--- config.mk ---
export PLATFORM = asap7
export DESIGN_NAME = alu_share_ctrl
export DESIGN_NICKNAME = d
export VERILOG_FILES = /design/src/rtl/alu_ctrl_pkg.sv /design/src/rtl/rr_arbiter2.sv /design/src/rtl/alu_share_ctrl.sv
export SDC_FILE = /design/constraint.sdc
export NUM_CORES = 1
export LEC_CHECK = 0
export BUFFER_PORTS_ARGS = -buffer_cell BUFx2_ASAP7_75t_R
export CORE_UTILIZATION = 49
export CORNER = WC
export CTS_CLUSTER_DIAMETER = 8
export DETAILED_ROUTE_END_ITERATION = 6
export PLACE_DENSITY = 0.83
export RECOVER_POWER = 25
export SLEW_MARGIN = 20
export SYNTH_ARGS = -nofsm -noshare
export SYNTH_HDL_FRONTEND = slang
export SYNTH_SLANG_ARGS = --single-unit
--- constraint.sdc ---
# times in ps, capacitances in fF
create_clock -name clk -period 420 [get_ports clk]
set_clock_uncertainty 15 [all_clocks]
set_input_delay 0 -clock clk [delete_from_list [all_inputs] [get_ports clk]]
set_output_delay 0 -clock clk [all_outputs]
set_load 2 [all_outputs]
--- src/rtl/alu_ctrl_pkg.sv ---
// Shared types for the ALU sharing controller:
// opcodes, sequencer states and response flag bit positions.
package alu_ctrl_pkg;

  localparam logic [2:0] OP_PASS = 3'd0;
  localparam logic [2:0] OP_NOT  = 3'd1;
  localparam logic [2:0] OP_ADD  = 3'd2;
  localparam logic [2:0] OP_NOR  = 3'd3;
  localparam logic [2:0] OP_SUB  = 3'd4;
  localparam logic [2:0] OP_NAND = 3'd5;
  localparam logic [2:0] OP_AND  = 3'd6;
  localparam logic [2:0] OP_SLT  = 3'd7;

  typedef enum logic [1:0] {
    S_IDLE = 2'd0,
    S_WAIT = 2'd1,
    S_RESP = 2'd2
  } state_e;

  localparam int FLG_OVF   = 2;
  localparam int FLG_CARRY = 1;
  localparam int FLG_ZERO  = 0;

  function automatic logic [1:0] onehot2(input logic idx);
    return idx ? 2'b10 : 2'b01;
  endfunction

endpackage

--- src/rtl/rr_arbiter2.sv ---
// Two-way round-robin arbiter: one-hot grant,
// tie goes to the side not granted last.
module rr_arbiter2 (
  input  logic       clk,
  input  logic       rst_n,
  input  logic [1:0] req_i,
  input  logic       upd_i,
  output logic [1:0] gnt_o
);

  // prio_q = 1 means req1 wins a tie
  logic prio_q;
  logic prio_d;

  always_comb begin
    gnt_o = 2'b00;
    unique case (req_i)
      2'b01:   gnt_o = 2'b01;
      2'b10:   gnt_o = 2'b10;
      2'b11:   gnt_o = prio_q ? 2'b10 : 2'b01;
      default: gnt_o = 2'b00;
    endcase
  end

  always_comb begin
    prio_d = prio_q;
    if (upd_i && (|gnt_o)) begin
      prio_d = gnt_o[0];
    end
  end

  always_ff @(posedge clk or negedge rst_n) begin
    if (!rst_n) begin
      prio_q <= 1'b0;
    end else begin
      prio_q <= prio_d;
    end
  end

endmodule

--- src/rtl/alu_share_ctrl.sv ---
// Round-robin sharing of one ALU between two clients, one op in flight.
// Define ALU_SHARE_FLAGS_EN to return {overflow, carry, zero} with results.
module alu_share_ctrl
  import alu_ctrl_pkg::*;
#(
  parameter int WIDTH   = 32,
  parameter int ALU_LAT = 3
) (
  input  logic             clk,
  input  logic             rst_n,
  input  logic             req0_valid,
  output logic             req0_ready,
  input  logic [2:0]       req0_op,
  input  logic [WIDTH-1:0] req0_a,
  input  logic [WIDTH-1:0] req0_b,
  input  logic             req1_valid,
  output logic             req1_ready,
  input  logic [2:0]       req1_op,
  input  logic [WIDTH-1:0] req1_a,
  input  logic [WIDTH-1:0] req1_b,
  output logic             rsp0_valid,
  input  logic             rsp0_ready,
  output logic [WIDTH-1:0] rsp0_data,
  output logic [2:0]       rsp0_flags,
  output logic             rsp1_valid,
  input  logic             rsp1_ready,
  output logic [WIDTH-1:0] rsp1_data,
  output logic [2:0]       rsp1_flags,
  output logic [WIDTH-1:0] alu_r2,
  output logic [WIDTH-1:0] alu_r3,
  output logic [2:0]       alu_op,
  input  logic [WIDTH-1:0] alu_r1,
  input  logic             alu_zero,
  input  logic             alu_carry,
  input  logic             alu_overflow,
  output logic             busy
);

  localparam int CW = (ALU_LAT > 1) ? $clog2(ALU_LAT) : 1;
  localparam logic [CW-1:0] LAT_LD  = CW'(ALU_LAT - 1);
  localparam logic [CW-1:0] LAT_ONE = CW'(1);

  state_e           state_q, state_d;
  logic [CW-1:0]    lat_q, lat_d;
  logic             gnt_id_q, gnt_id_d;
  logic [WIDTH-1:0] r2_q, r2_d;
  logic [WIDTH-1:0] r3_q, r3_d;
  logic [2:0]       op_q, op_d;
  logic [1:0]       rv_q, rv_d;
  logic [WIDTH-1:0] data_q, data_d;

  logic [1:0] req_v;
  logic [1:0] gnt;
  logic [1:0] rdy;
  logic       hs;
  logic       rsp_rdy;
  logic       lat_zero;

  assign req_v    = {req1_valid, req0_valid};
  assign hs       = (state_q == S_IDLE) && (|req_v);
  assign rsp_rdy  = gnt_id_q ? rsp1_ready : rsp0_ready;
  assign lat_zero = (lat_q == '0);

  rr_arbiter2 u_arb (
    .clk   (clk),
    .rst_n (rst_n),
    .req_i (req_v),
    .upd_i (hs),
    .gnt_o (gnt)
  );

  always_ff @(posedge clk or negedge rst_n) begin
    if (!rst_n) begin
      state_q  <= S_IDLE;
      lat_q    <= '0;
      gnt_id_q <= 1'b0;
      r2_q     <= '0;
      r3_q     <= '0;
      op_q     <= '0;
      rv_q     <= 2'b00;
      data_q   <= '0;
    end else begin
      state_q  <= state_d;
      lat_q    <= lat_d;
      gnt_id_q <= gnt_id_d;
      r2_q     <= r2_d;
      r3_q     <= r3_d;
      op_q     <= op_d;
      rv_q     <= rv_d;
      data_q   <= data_d;
    end
  end

  always_comb begin
    state_d = state_q;
    unique case (state_q)
      S_IDLE:  if (hs) state_d = S_WAIT;
      S_WAIT:  if (lat_zero) state_d = S_RESP;
      S_RESP:  if (rsp_rdy) state_d = S_IDLE;
      default: state_d = S_IDLE;
    endcase
  end

  always_comb begin
    r2_d     = r2_q;
    r3_d     = r3_q;
    op_d     = op_q;
    gnt_id_d = gnt_id_q;
    lat_d    = lat_q;
    rv_d     = rv_q;
    data_d   = data_q;
    if (hs) begin
      gnt_id_d = gnt[1];
      lat_d    = LAT_LD;
      unique case (1'b1)
        gnt[1]: begin
          r2_d = req1_a;
          r3_d = req1_b;
          op_d = req1_op;
        end
        default: begin
          r2_d = req0_a;
          r3_d = req0_b;
          op_d = req0_op;
        end
      endcase
    end
    // ALU output is sampled on the edge the countdown expires
    if (state_q == S_WAIT) begin
      if (lat_zero) begin
        rv_d   = onehot2(gnt_id_q);
        data_d = alu_r1;
      end else begin
        lat_d = lat_q - LAT_ONE;
      end
    end
    if ((state_q == S_RESP) && rsp_rdy) begin
      rv_d = 2'b00;
    end
  end

  always_comb begin
    rdy = 2'b00;
    if ((state_q == S_IDLE) && rst_n) begin
      rdy = gnt;
    end
    busy = (state_q != S_IDLE);
  end

  assign req0_ready = rdy[0];
  assign req1_ready = rdy[1];
  assign rsp0_valid = rv_q[0];
  assign rsp1_valid = rv_q[1];
  assign rsp0_data  = rv_q[0] ? data_q : '0;
  assign rsp1_data  = rv_q[1] ? data_q : '0;
  assign alu_r2     = r2_q;
  assign alu_r3     = r3_q;
  assign alu_op     = op_q;

`ifdef ALU_SHARE_FLAGS_EN
  logic [2:0] flg_q, flg_d;

  always_comb begin
    flg_d = flg_q;
    if ((state_q == S_WAIT) && lat_zero) begin
      flg_d[FLG_OVF]   = alu_overflow;
      flg_d[FLG_CARRY] = alu_carry;
      flg_d[FLG_ZERO]  = alu_zero;
    end
  end

  always_ff @(posedge clk or negedge rst_n) begin
    if (!rst_n) begin
      flg_q <= 3'b000;
    end else begin
      flg_q <= flg_d;
    end
  end

  assign rsp0_flags = rv_q[0] ? flg_q : 3'b000;
  assign rsp1_flags = rv_q[1] ? flg_q : 3'b000;
`else
  logic unused_flags;
  assign unused_flags = alu_overflow ^ alu_carry ^ alu_zero;
  assign rsp0_flags   = 3'b000;
  assign rsp1_flags   = 3'b000;
`endif

endmodule

==> flow_summary.toml, run 1 <==
[outcome]
status = "complete, but fails checks"
violations = "setup timing"

[worst_setup_path]
crit_path_start_kind = "flip-flop"
crit_arrival_ps = 510
crit_fanout = 33
slowest_delay_ps = 107
critical_path_class = "flip-flop to flip-flop"
path_buf_inv = 2
slowest_stage = "DFFASRHQNx1"
crit_required_ps = 502
cp-end-kind = "flip-flop"
cp_top_family = "compound AO/OA/AOI/OAI gates"
path_cells = "OA21x2, BUFx6f, OA221x2, BUFx2, AO21x1"

[route]
drtPass1Iterations = 4
wl_per_cell_microns = 2.34
route.m4.wl_microns = 572
m3WireLength_microns = 1750
drt_iter0_drc = 197
routed_via_density = 6.59
wl_m2_microns = 888
totalWireLength_microns = 3470
postRouteAntennaNets = 0
drcViolationCount = 0
vias = 9782

[synth]
yosys.area_share.simple = 0.113
synthAdderAreaFrac = 0
avgSynthCellArea_sq_um = 0.159
synth.distinct_cells = 26
ys_seq_area_frac = 0.481
yosys_warnings = 1
synth_xor_area_frac = 0
syn_inst = 529
synthArstFlopShare = 1.00
ys_ff_latch = 107
synth_comb_area_leader = "compound AO/OA/AOI/OAI gates"
synth_compound_area_frac = 0.306
synth-main-ff-cell = "DFFASRHQNx1"
synthesis.area_sq_um = 84.4

[run]
max-cap-violations = 0

[pwr]
power_leakage_nw = 1550
p_per_area_nw_per_um2 = 10300
max-vdd-ir-drop_mv = 3.91

[floorplanning]
die_area_sq_um = 229
start_util = 0.498
pin_count = 317
coreArea_sq_um = 169
row_count = 48
die_h_microns = 15.1
die_w_microns = 15.1

[timing]
rsz0062_at_grt = "yes"
hold_viol = 0
fmax_mhz = 2340
fin_tns_setup_ps = -34.8
slew_violations = 0
fin_ws_ps = -7.78
worst_pin_slew_ps = 316
min_period_ps = 428
max-slew-margin-rel = 0.0114
period_share = 1.02
setup_viol = 8

[global_routing]
grt_pass1_vias = 7652
grt_max_degree = 46
gr-total-overflow = 0
grt_use_total = 0.129
grt_pass1_wl_microns = 3770

[clock_network]
cts_tree = "done"
cts_buffers = 9
h-tree-depth = 3
cts_sinks = 107
cts_root_buffer = "BUFx4"
clockBufferDepth = 2
clk_pin_slew_worst_paths_ps = 46
clkLatencyLatePin_ps = 99

[placed_design]
dp_cells = 1008
place_ws_ps = 31.5
port-buffer-count = 307
hpwl_microns = 1640
gp_congestion = 0.591

[finish]
drive_gt1_frac = 0.639
filler_cell_count = 549
fin_util = 0.872
area_growth_pct = 75.0
n_antenna_cell = 0
nNetsFinal = 1559
finalNonFillerCells = 1485

[min_path]
hp-class = "primary input to flip-flop"
## worst register-to-register path: stages, from the launching register on
cell and delay, ps:
DFFASRHQNx1 107, OA21x2 78, BUFx6f 74, OA221x2 89, BUFx2 31, AO21x1 33
## layout make-up
type	instances	area, sq um	share of cell area
Clock buffer	14	1.75	0.0119
Clock inverter	2	0.175	0.00119
Sequential cell	107	40.6	0.275
Tap cell	96	2.80	0.0190
Timing Repair Buffer	789	58.7	0.397
Tie cell	113	4.94	0.0335
Multi-Input combinational cell	286	35.3	0.239
Inverter	78	3.44	0.0233
## placed cells by master, fill, tap and decap left out, types with 2 or more instances in the layout
master | netlist | layout
TIEHIx1 | 1 | 107
NOR2x1 | 96 | 96
OA211x2 | 4 | 4
OR3x1 | 3 | 3
NAND2x1 | 3 | 3
OA221x2 | 67 | 67
INVx3 | 1 | 2
TIELOx1 | 1 | 6
BUFx4 | 0 | 13
BUFx3 | 9 | 4
BUFx10 | 0 | 3
AO21x1 | 92 | 92
AND3x1 | 3 | 3
AO32x1 | 2 | 2
DFFASRHQNx1 | 107 | 107
BUFx6f | 4 | 5
BUFx5 | 0 | 3
BUFx8 | 0 | 3
BUFx2 | 39 | 771
OA21x2 | 2 | 2
AO21x2 | 8 | 8
INVx1 | 77 | 77
## cells in the mapped netlist, types with 3 or more instances
library cell	n	area, sq um
BUFx6f	4	0.583
BUFx2	39	2.84
AND3x1	3	0.262
OA221x2	67	15.6
BUFx3	9	0.787
AO21x1	92	8.05
AO21x2	8	0.816
NAND2x1	3	0.262
DFFASRHQNx1	107	40.6
OR3x1	3	0.262
INVx1	77	3.37
NOR2x1	96	8.40
OA211x2	4	0.467
## cell families (layout without fill, tap and decap cells)
group	Yosys count	in the layout
AOI/OAI and AO/OA	178	178
buffers and inverters	134	883
and+or+nand+nor	108	108
DFF	107	107
other	2	113
## per-stage QoR
stage	hold WS (ps)	power (mW)	area (sq um)
2_1_floorplan	-43.2	1.02	89.2
3_3_place_gp	21.2	1.22	112
3_5_place_dp	21.4	1.23	112
4_1_cts	-47.6	1.42	129
5_1_grt	-1.60	1.56	148
6_report	3.54	1.52	148
## worst paths after layout
kind | start | end | slack [ps] | cells after the start
min reg2reg | lat_q[1] | lat_q[1] | 81 | 1
min in group asynchronous | rst_n | alu_op[0] | 10 | 5
max | u_arb.prio_q | alu_r2[26] | -8 | 5
max in group asynchronous | rst_n | data_q[5] | 227 | 6
min | req0_a[0] | alu_r2[0] | 4 | 5
max reg2reg | u_arb.prio_q | alu_r2[26] | -8 | 5
## routing by layer
layer	track usage	up-vias	share of wire
M7	0	-	0.0014
M6	0	2	0
M5	0.0665	2	0.074
M4	0.0634	254	0.16
M3	0.251	1210	0.50
M2	0.256	4929	0.26
M1	-	3385	-
## what timing repair did
action                     4_1_cts  5_1_grt
hold buffers                   206      248
hold endpoints to repair       146       99
gates cloned                     0        2
pin swaps                        0        2
setup buffers                    3        3
setup endpoints to repair        2       51
## where the power goes
part           internal [mW]  leakage (nW)  switching (mW)
clock                 0.0623          33.7          0.0785
sequential             0.399           247          0.0843
combinational          0.425          1270           0.473
## sequential cells by signal, summed over array words and instances, names as in the netlist
signal and cells:
rv_q 2, alu_r3 32, lat_q 2, alu_r2 32, u_arb.prio_q 1, gnt_id_q 1, state_q 2, alu_op 3
data_q 32
Note: power is estimated with default switching activity, not from simulation.
==> run 2: changes to the inputs <==
--- a/config.mk
+++ b/config.mk
@@ -6,11 +6,11 @@
 export NUM_CORES = 1
 export LEC_CHECK = 0
 export BUFFER_PORTS_ARGS = -buffer_cell BUFx2_ASAP7_75t_R
-export CORE_UTILIZATION = 49
+export CORE_UTILIZATION = 25
 export CORNER = WC
 export CTS_CLUSTER_DIAMETER = 8
 export DETAILED_ROUTE_END_ITERATION = 6
-export PLACE_DENSITY = 0.83
+export PLACE_DENSITY = 0.49
 export RECOVER_POWER = 25
 export SLEW_MARGIN = 20
 export SYNTH_ARGS = -nofsm -noshare
==> flow_summary.toml, run 2 (same netlist as run 1, synthesis figures left out) <==
[outcome]
status = "complete, but fails checks"
violations = "hold timing, setup timing"

[clock_network]
cts_root_buffer = "BUFx4"
clkLatencyLatePin_ps = 98
cts_buffers = 9
cts_tree = "done"
h-tree-depth = 3
clk_pin_slew_worst_paths_ps = 49
clockBufferDepth = 2
cts_sinks = 107

[worst_setup_path]
crit_arrival_ps = 486
cp_top_family = "buffers and inverters"
r2r_cells = 6
crit_required_ps = 477
critical_path_class = "flip-flop to flip-flop"
path_cells = "BUFx2, AOI21x1, BUFx6f, OA221x2, BUFx2, AO21x1"
path_buf_inv = 3
crit-reg2reg-launch = "u_arb.prio_q"
crit_cells = 6
crit_fanout = 52
cp_common_cell = "BUFx2"
slowest_delay_ps = 103
slowest_stage = "DFFASRHQNx1"
crit_path_start_kind = "flip-flop"
crit_start = "u_arb.prio_q"
cp-end-kind = "flip-flop"

[global_routing]
grt_max_degree = 53
grt_pass1_vias = 7481
grt_use_total = 0.0736
grt_pass1_wl_microns = 3850
gr-total-overflow = 0

[timing]
slew_violations = 0
whs_ps = -0.184
fin_ws_ps = -8.97
hold_viol = 2
setup_viol = 1
period_share = 1.02
fin_tns_setup_ps = -8.97
max-slew-margin-rel = 0.0584
fmax_mhz = 2330
min_period_ps = 429
worst_pin_slew_ps = 301

[placed_design]
hpwl_microns = 1800
gp_congestion = 0.555
port-buffer-count = 307
place_ws_ps = 33.5
dpl_cell_area_sq_um = 113

[floorplanning]
coreArea_sq_um = 331
row_count = 67
die_h_microns = 20.4
die_w_microns = 20.4
pin_count = 317
die_area_sq_um = 415
start_util = 0.255

[pwr]
power_mw = 1.45
max-vdd-ir-drop_mv = 2.89
p_per_area_nw_per_um2 = 9690
power_leakage_nw = 1550

[route]
wl_per_cell_microns = 1.82
postRouteAntennaNets = 0
vias = 8837
routed_via_density = 5.71
drtPass1Iterations = 4
drt_iter0_drc = 167
drcViolationCount = 0
totalWireLength_microns = 2820

[finish]
filler_cell_count = 1623
nNetsFinal = 1584
final_cell_mix = "BUFx2 (800), DFFASRHQNx1 (107), TIEHIx1 (107), NOR2x1 (96), AO21x1 (92)"
area_growth_pct = 77.8
drive_gt1_frac = 0.646
final_common_cell = "BUFx2"
final_design_area_no_fill_sq_um = 150
n_antenna_cell = 0

[min_path]
hp-class = "primary input to flip-flop"
worstHoldPathCells = 5
hold_start = "req0_a[28]"

[run]
max-cap-violations = 0
-- run 2: worst reg2reg max path, stage by stage, from the launching register on --
cell	delay, ps
DFFASRHQNx1	103
BUFx2	44
AOI21x1	26
BUFx6f	64
OA221x2	104
BUFx2	26
AO21x1	21
-- run 2: routing by layer --
layer | routed length [microns] | global-route usage
M7 | 0 | 0
M6 | 0 | 0
M5 | 151 | 0.0300
M4 | 343 | 0.0417
M3 | 1290 | 0.131
M2 | 1030 | 0.161
-- run 2: layout make-up --
class | count | area, sq um | area share
Clock buffer | 12 | 1.14 | 0.00758
Clock inverter | 4 | 0.321 | 0.00214
Inverter | 78 | 3.46 | 0.0230
Multi-Input combinational cell | 286 | 35.3 | 0.235
Sequential cell | 107 | 40.6 | 0.270
Tap cell | 134 | 3.91 | 0.0261
Tie cell | 113 | 4.94 | 0.0330
Timing Repair Buffer | 814 | 60.4 | 0.402
-- run 2: per-stage QoR --
step / utilization / cells
2_1_floorplan: - / 640
3_3_place_gp: 0.340 / 1045
3_5_place_dp: 0.340 / 1045
4_1_cts: 0.394 / 1280
5_1_grt: 0.453 / 1548
6_report: 0.453 / 1548
-- run 2: where the power goes --
| part | switching (mW) | internal, mW | leakage, nW |
|---|---|---|---|
| logic | 0.440 | 0.423 | 1280 |
| registers | 0.0709 | 0.399 | 247 |
| clock network | 0.0797 | 0.0395 | 22.6 |
| total | 0.590 | 0.861 | 1550 |
-- run 2: final timing paths --
path	end	slack, ps
max	alu_r2[1]	-9
min	alu_r2[28]	-0.2
max reg2reg	alu_r2[1]	-9
min reg2reg	lat_q[1]	77
max in group asynchronous	u_arb.prio_q	242
min in group asynchronous	data_q[12]	64
-- run 2: what timing repair did --
item | CTS | global route
setup buffers | 4 | 9
hold buffers | 215 | 259
hold endpoints to repair | 193 | 100
pin swaps | 1 | 2
endpoints found under the setup margin | 26 | 44
==> run 3: changes to the inputs <==
--- a/config.mk
+++ b/config.mk
@@ -6,12 +6,15 @@
 export NUM_CORES = 1
 export LEC_CHECK = 0
 export BUFFER_PORTS_ARGS = -buffer_cell BUFx2_ASAP7_75t_R
+export CELL_PAD_IN_SITES_DETAIL_PLACEMENT = 1
+export CELL_PAD_IN_SITES_GLOBAL_PLACEMENT = 2
 export CORE_UTILIZATION = 25
 export CORNER = WC
 export CTS_CLUSTER_DIAMETER = 8
 export DETAILED_ROUTE_END_ITERATION = 6
-export PLACE_DENSITY = 0.49
+export PLACE_DENSITY = 0.71
 export RECOVER_POWER = 25
+export SKIP_LAST_GASP = 1
 export SLEW_MARGIN = 20
 export SYNTH_ARGS = -nofsm -noshare
 export SYNTH_HDL_FRONTEND = slang
==> flow_summary.toml, run 3 (same netlist as run 1, synthesis figures left out) <==
[outcome]
status = "completed"

[route]
drcViolationCount = 0
wl_per_cell_microns = 2.18
totalWireLength_microns = 3350
routed_via_density = 5.87
vias = 9009
drtPass1Iterations = 4
postRouteAntennaNets = 0
drt_iter0_drc = 76

[worst_setup_path]
crit_fanout = 16
crit_required_ps = 477
critical_path_class = "flip-flop to flip-flop"
cp-end-kind = "flip-flop"
crit_path_start_kind = "flip-flop"
crit_arrival_ps = 469

[placed_design]
gp_congestion = 0.553
dpl_cell_area_sq_um = 113
dp_cells = 1044
hpwl_microns = 1920
port-buffer-count = 307
place_ws_ps = 22.7

[timing]
max-slew-margin-rel = 0.00616
fin_tns_setup_ps = 0
hold_viol = 0
fmax_mhz = 2420
fin_ws_ps = 7.33
period_share = 0.983
rsz0062_at_grt = "yes"
min_period_ps = 413
setup_viol = 0
worst_pin_slew_ps = 318
slew_violations = 0

[clock_network]
clockBufferDepth = 2
clk_pin_slew_worst_paths_ps = 48
cts_sinks = 107
h-tree-depth = 3
cts_buffers = 9
cts_tree = "done"
clkLatencyLatePin_ps = 98
cts_root_buffer = "BUFx4"

[floorplanning]
die_area_sq_um = 415
die_h_microns = 20.4
row_count = 67
coreArea_sq_um = 331
pin_count = 317
start_util = 0.255
die_w_microns = 20.4

[pwr]
p_per_area_nw_per_um2 = 9780
max-vdd-ir-drop_mv = 3.19
power_leakage_nw = 1560

[finish]
final_common_cell = "BUFx2"
nNetsFinal = 1571
final_design_area_no_fill_sq_um = 150
drive_gt1_frac = 0.643
area_growth_pct = 77.4
finalNonFillerCells = 1534
n_antenna_cell = 0
fin_util = 0.452
final_cell_mix = "BUFx2 (787), DFFASRHQNx1 (107), TIEHIx1 (107), NOR2x1 (96), AO21x1 (92)"

[global_routing]
grt_pass1_vias = 7683
grt_max_degree = 52
grt_use_total = 0.0794
gr-total-overflow = 0
grt_pass1_wl_microns = 4110

[min_path]
hp-class = "primary input to flip-flop"

[run]
max-cap-violations = 0
run 3: cell count changes in the layout (fill, tap and decap cells not counted), sizes merged:
| cell | previous run | this run |
|---|---|---|
| INV | 82 | 81 |
| BUF | 826 | 813 |
run 3: final timing paths:
path | depth (start not counted) | start | slack (ps) | end
worst min register to register | 1 | lat_q[1] | 78 | lat_q[1]
worst max register to register | 5 | state_q[1] | 7 | alu_r3[20]
worst max-delay path | 5 | state_q[1] | 7 | alu_r3[20]
worst min-delay path | 5 | req0_op[0] | 1 | alu_op[0]
max in group asynchronous | 9 | rst_n | 172 | alu_r3[7]
min in group asynchronous | 7 | rst_n | 43 | data_q[23]
run 3: final cells by class:
| cell class | instances | area (sq um) |
|---|---|---|
| inverters | 78 | 3.47 |
| repair buffers | 801 | 59.8 |
| multi-input cells | 286 | 35.3 |
| clock buffers | 12 | 1.37 |
| fillers | 2368 | 182 |
| well taps | 134 | 3.91 |
| clock inverters | 3 | 0.262 |
| tie cells | 113 | 4.94 |
| flip-flops and latches | 107 | 40.6 |
run 3: metal layers:
layer / wire, microns / up-vias / global-route usage / share of wire
M7: 0 / - / 0 / 0
M6: 0 / 0 / 0 / 0
M5: 179 / 2 / 0.0307 / 0.053
M4: 332 / 182 / 0.0427 / 0.099
M3: 1630 / 570 / 0.147 / 0.49
M2: 1200 / 4847 / 0.172 / 0.36
M1: - / 3408 / - / -
run 3: report_power, final:
part / internal [mW] / switching, mW / leakage, nW
clock: 0.0494 / 0.0804 / 27.6
combinational: 0.411 / 0.448 / 1290
sequential: 0.399 / 0.0737 / 247
run 3: stage by stage:
stage | hold WS (ps) | power [mW]
5_1_grt | -6.25 | 1.53
3_5_place_dp | 10.7 | 1.24
2_1_floorplan | -43.2 | 1.02
6_report | 1.44 | 1.46
4_1_cts | -51.5 | 1.41
3_3_place_gp | 9.24 | 1.24
run 3: what timing repair did:
action,in CTS,in global routing
pin swaps,1,2
endpoints found under the setup margin,29,29
hold endpoints to repair,209,104
setup buffers,4,0
hold buffers,213,256
run 3: worst max-delay path: stages, from the launching register on:
cell,delay [ps]
DFFASRHQNx1,98
OA211x2,73
BUFx2,55
INVx4,43
BUFx4f,53
AO21x1,41
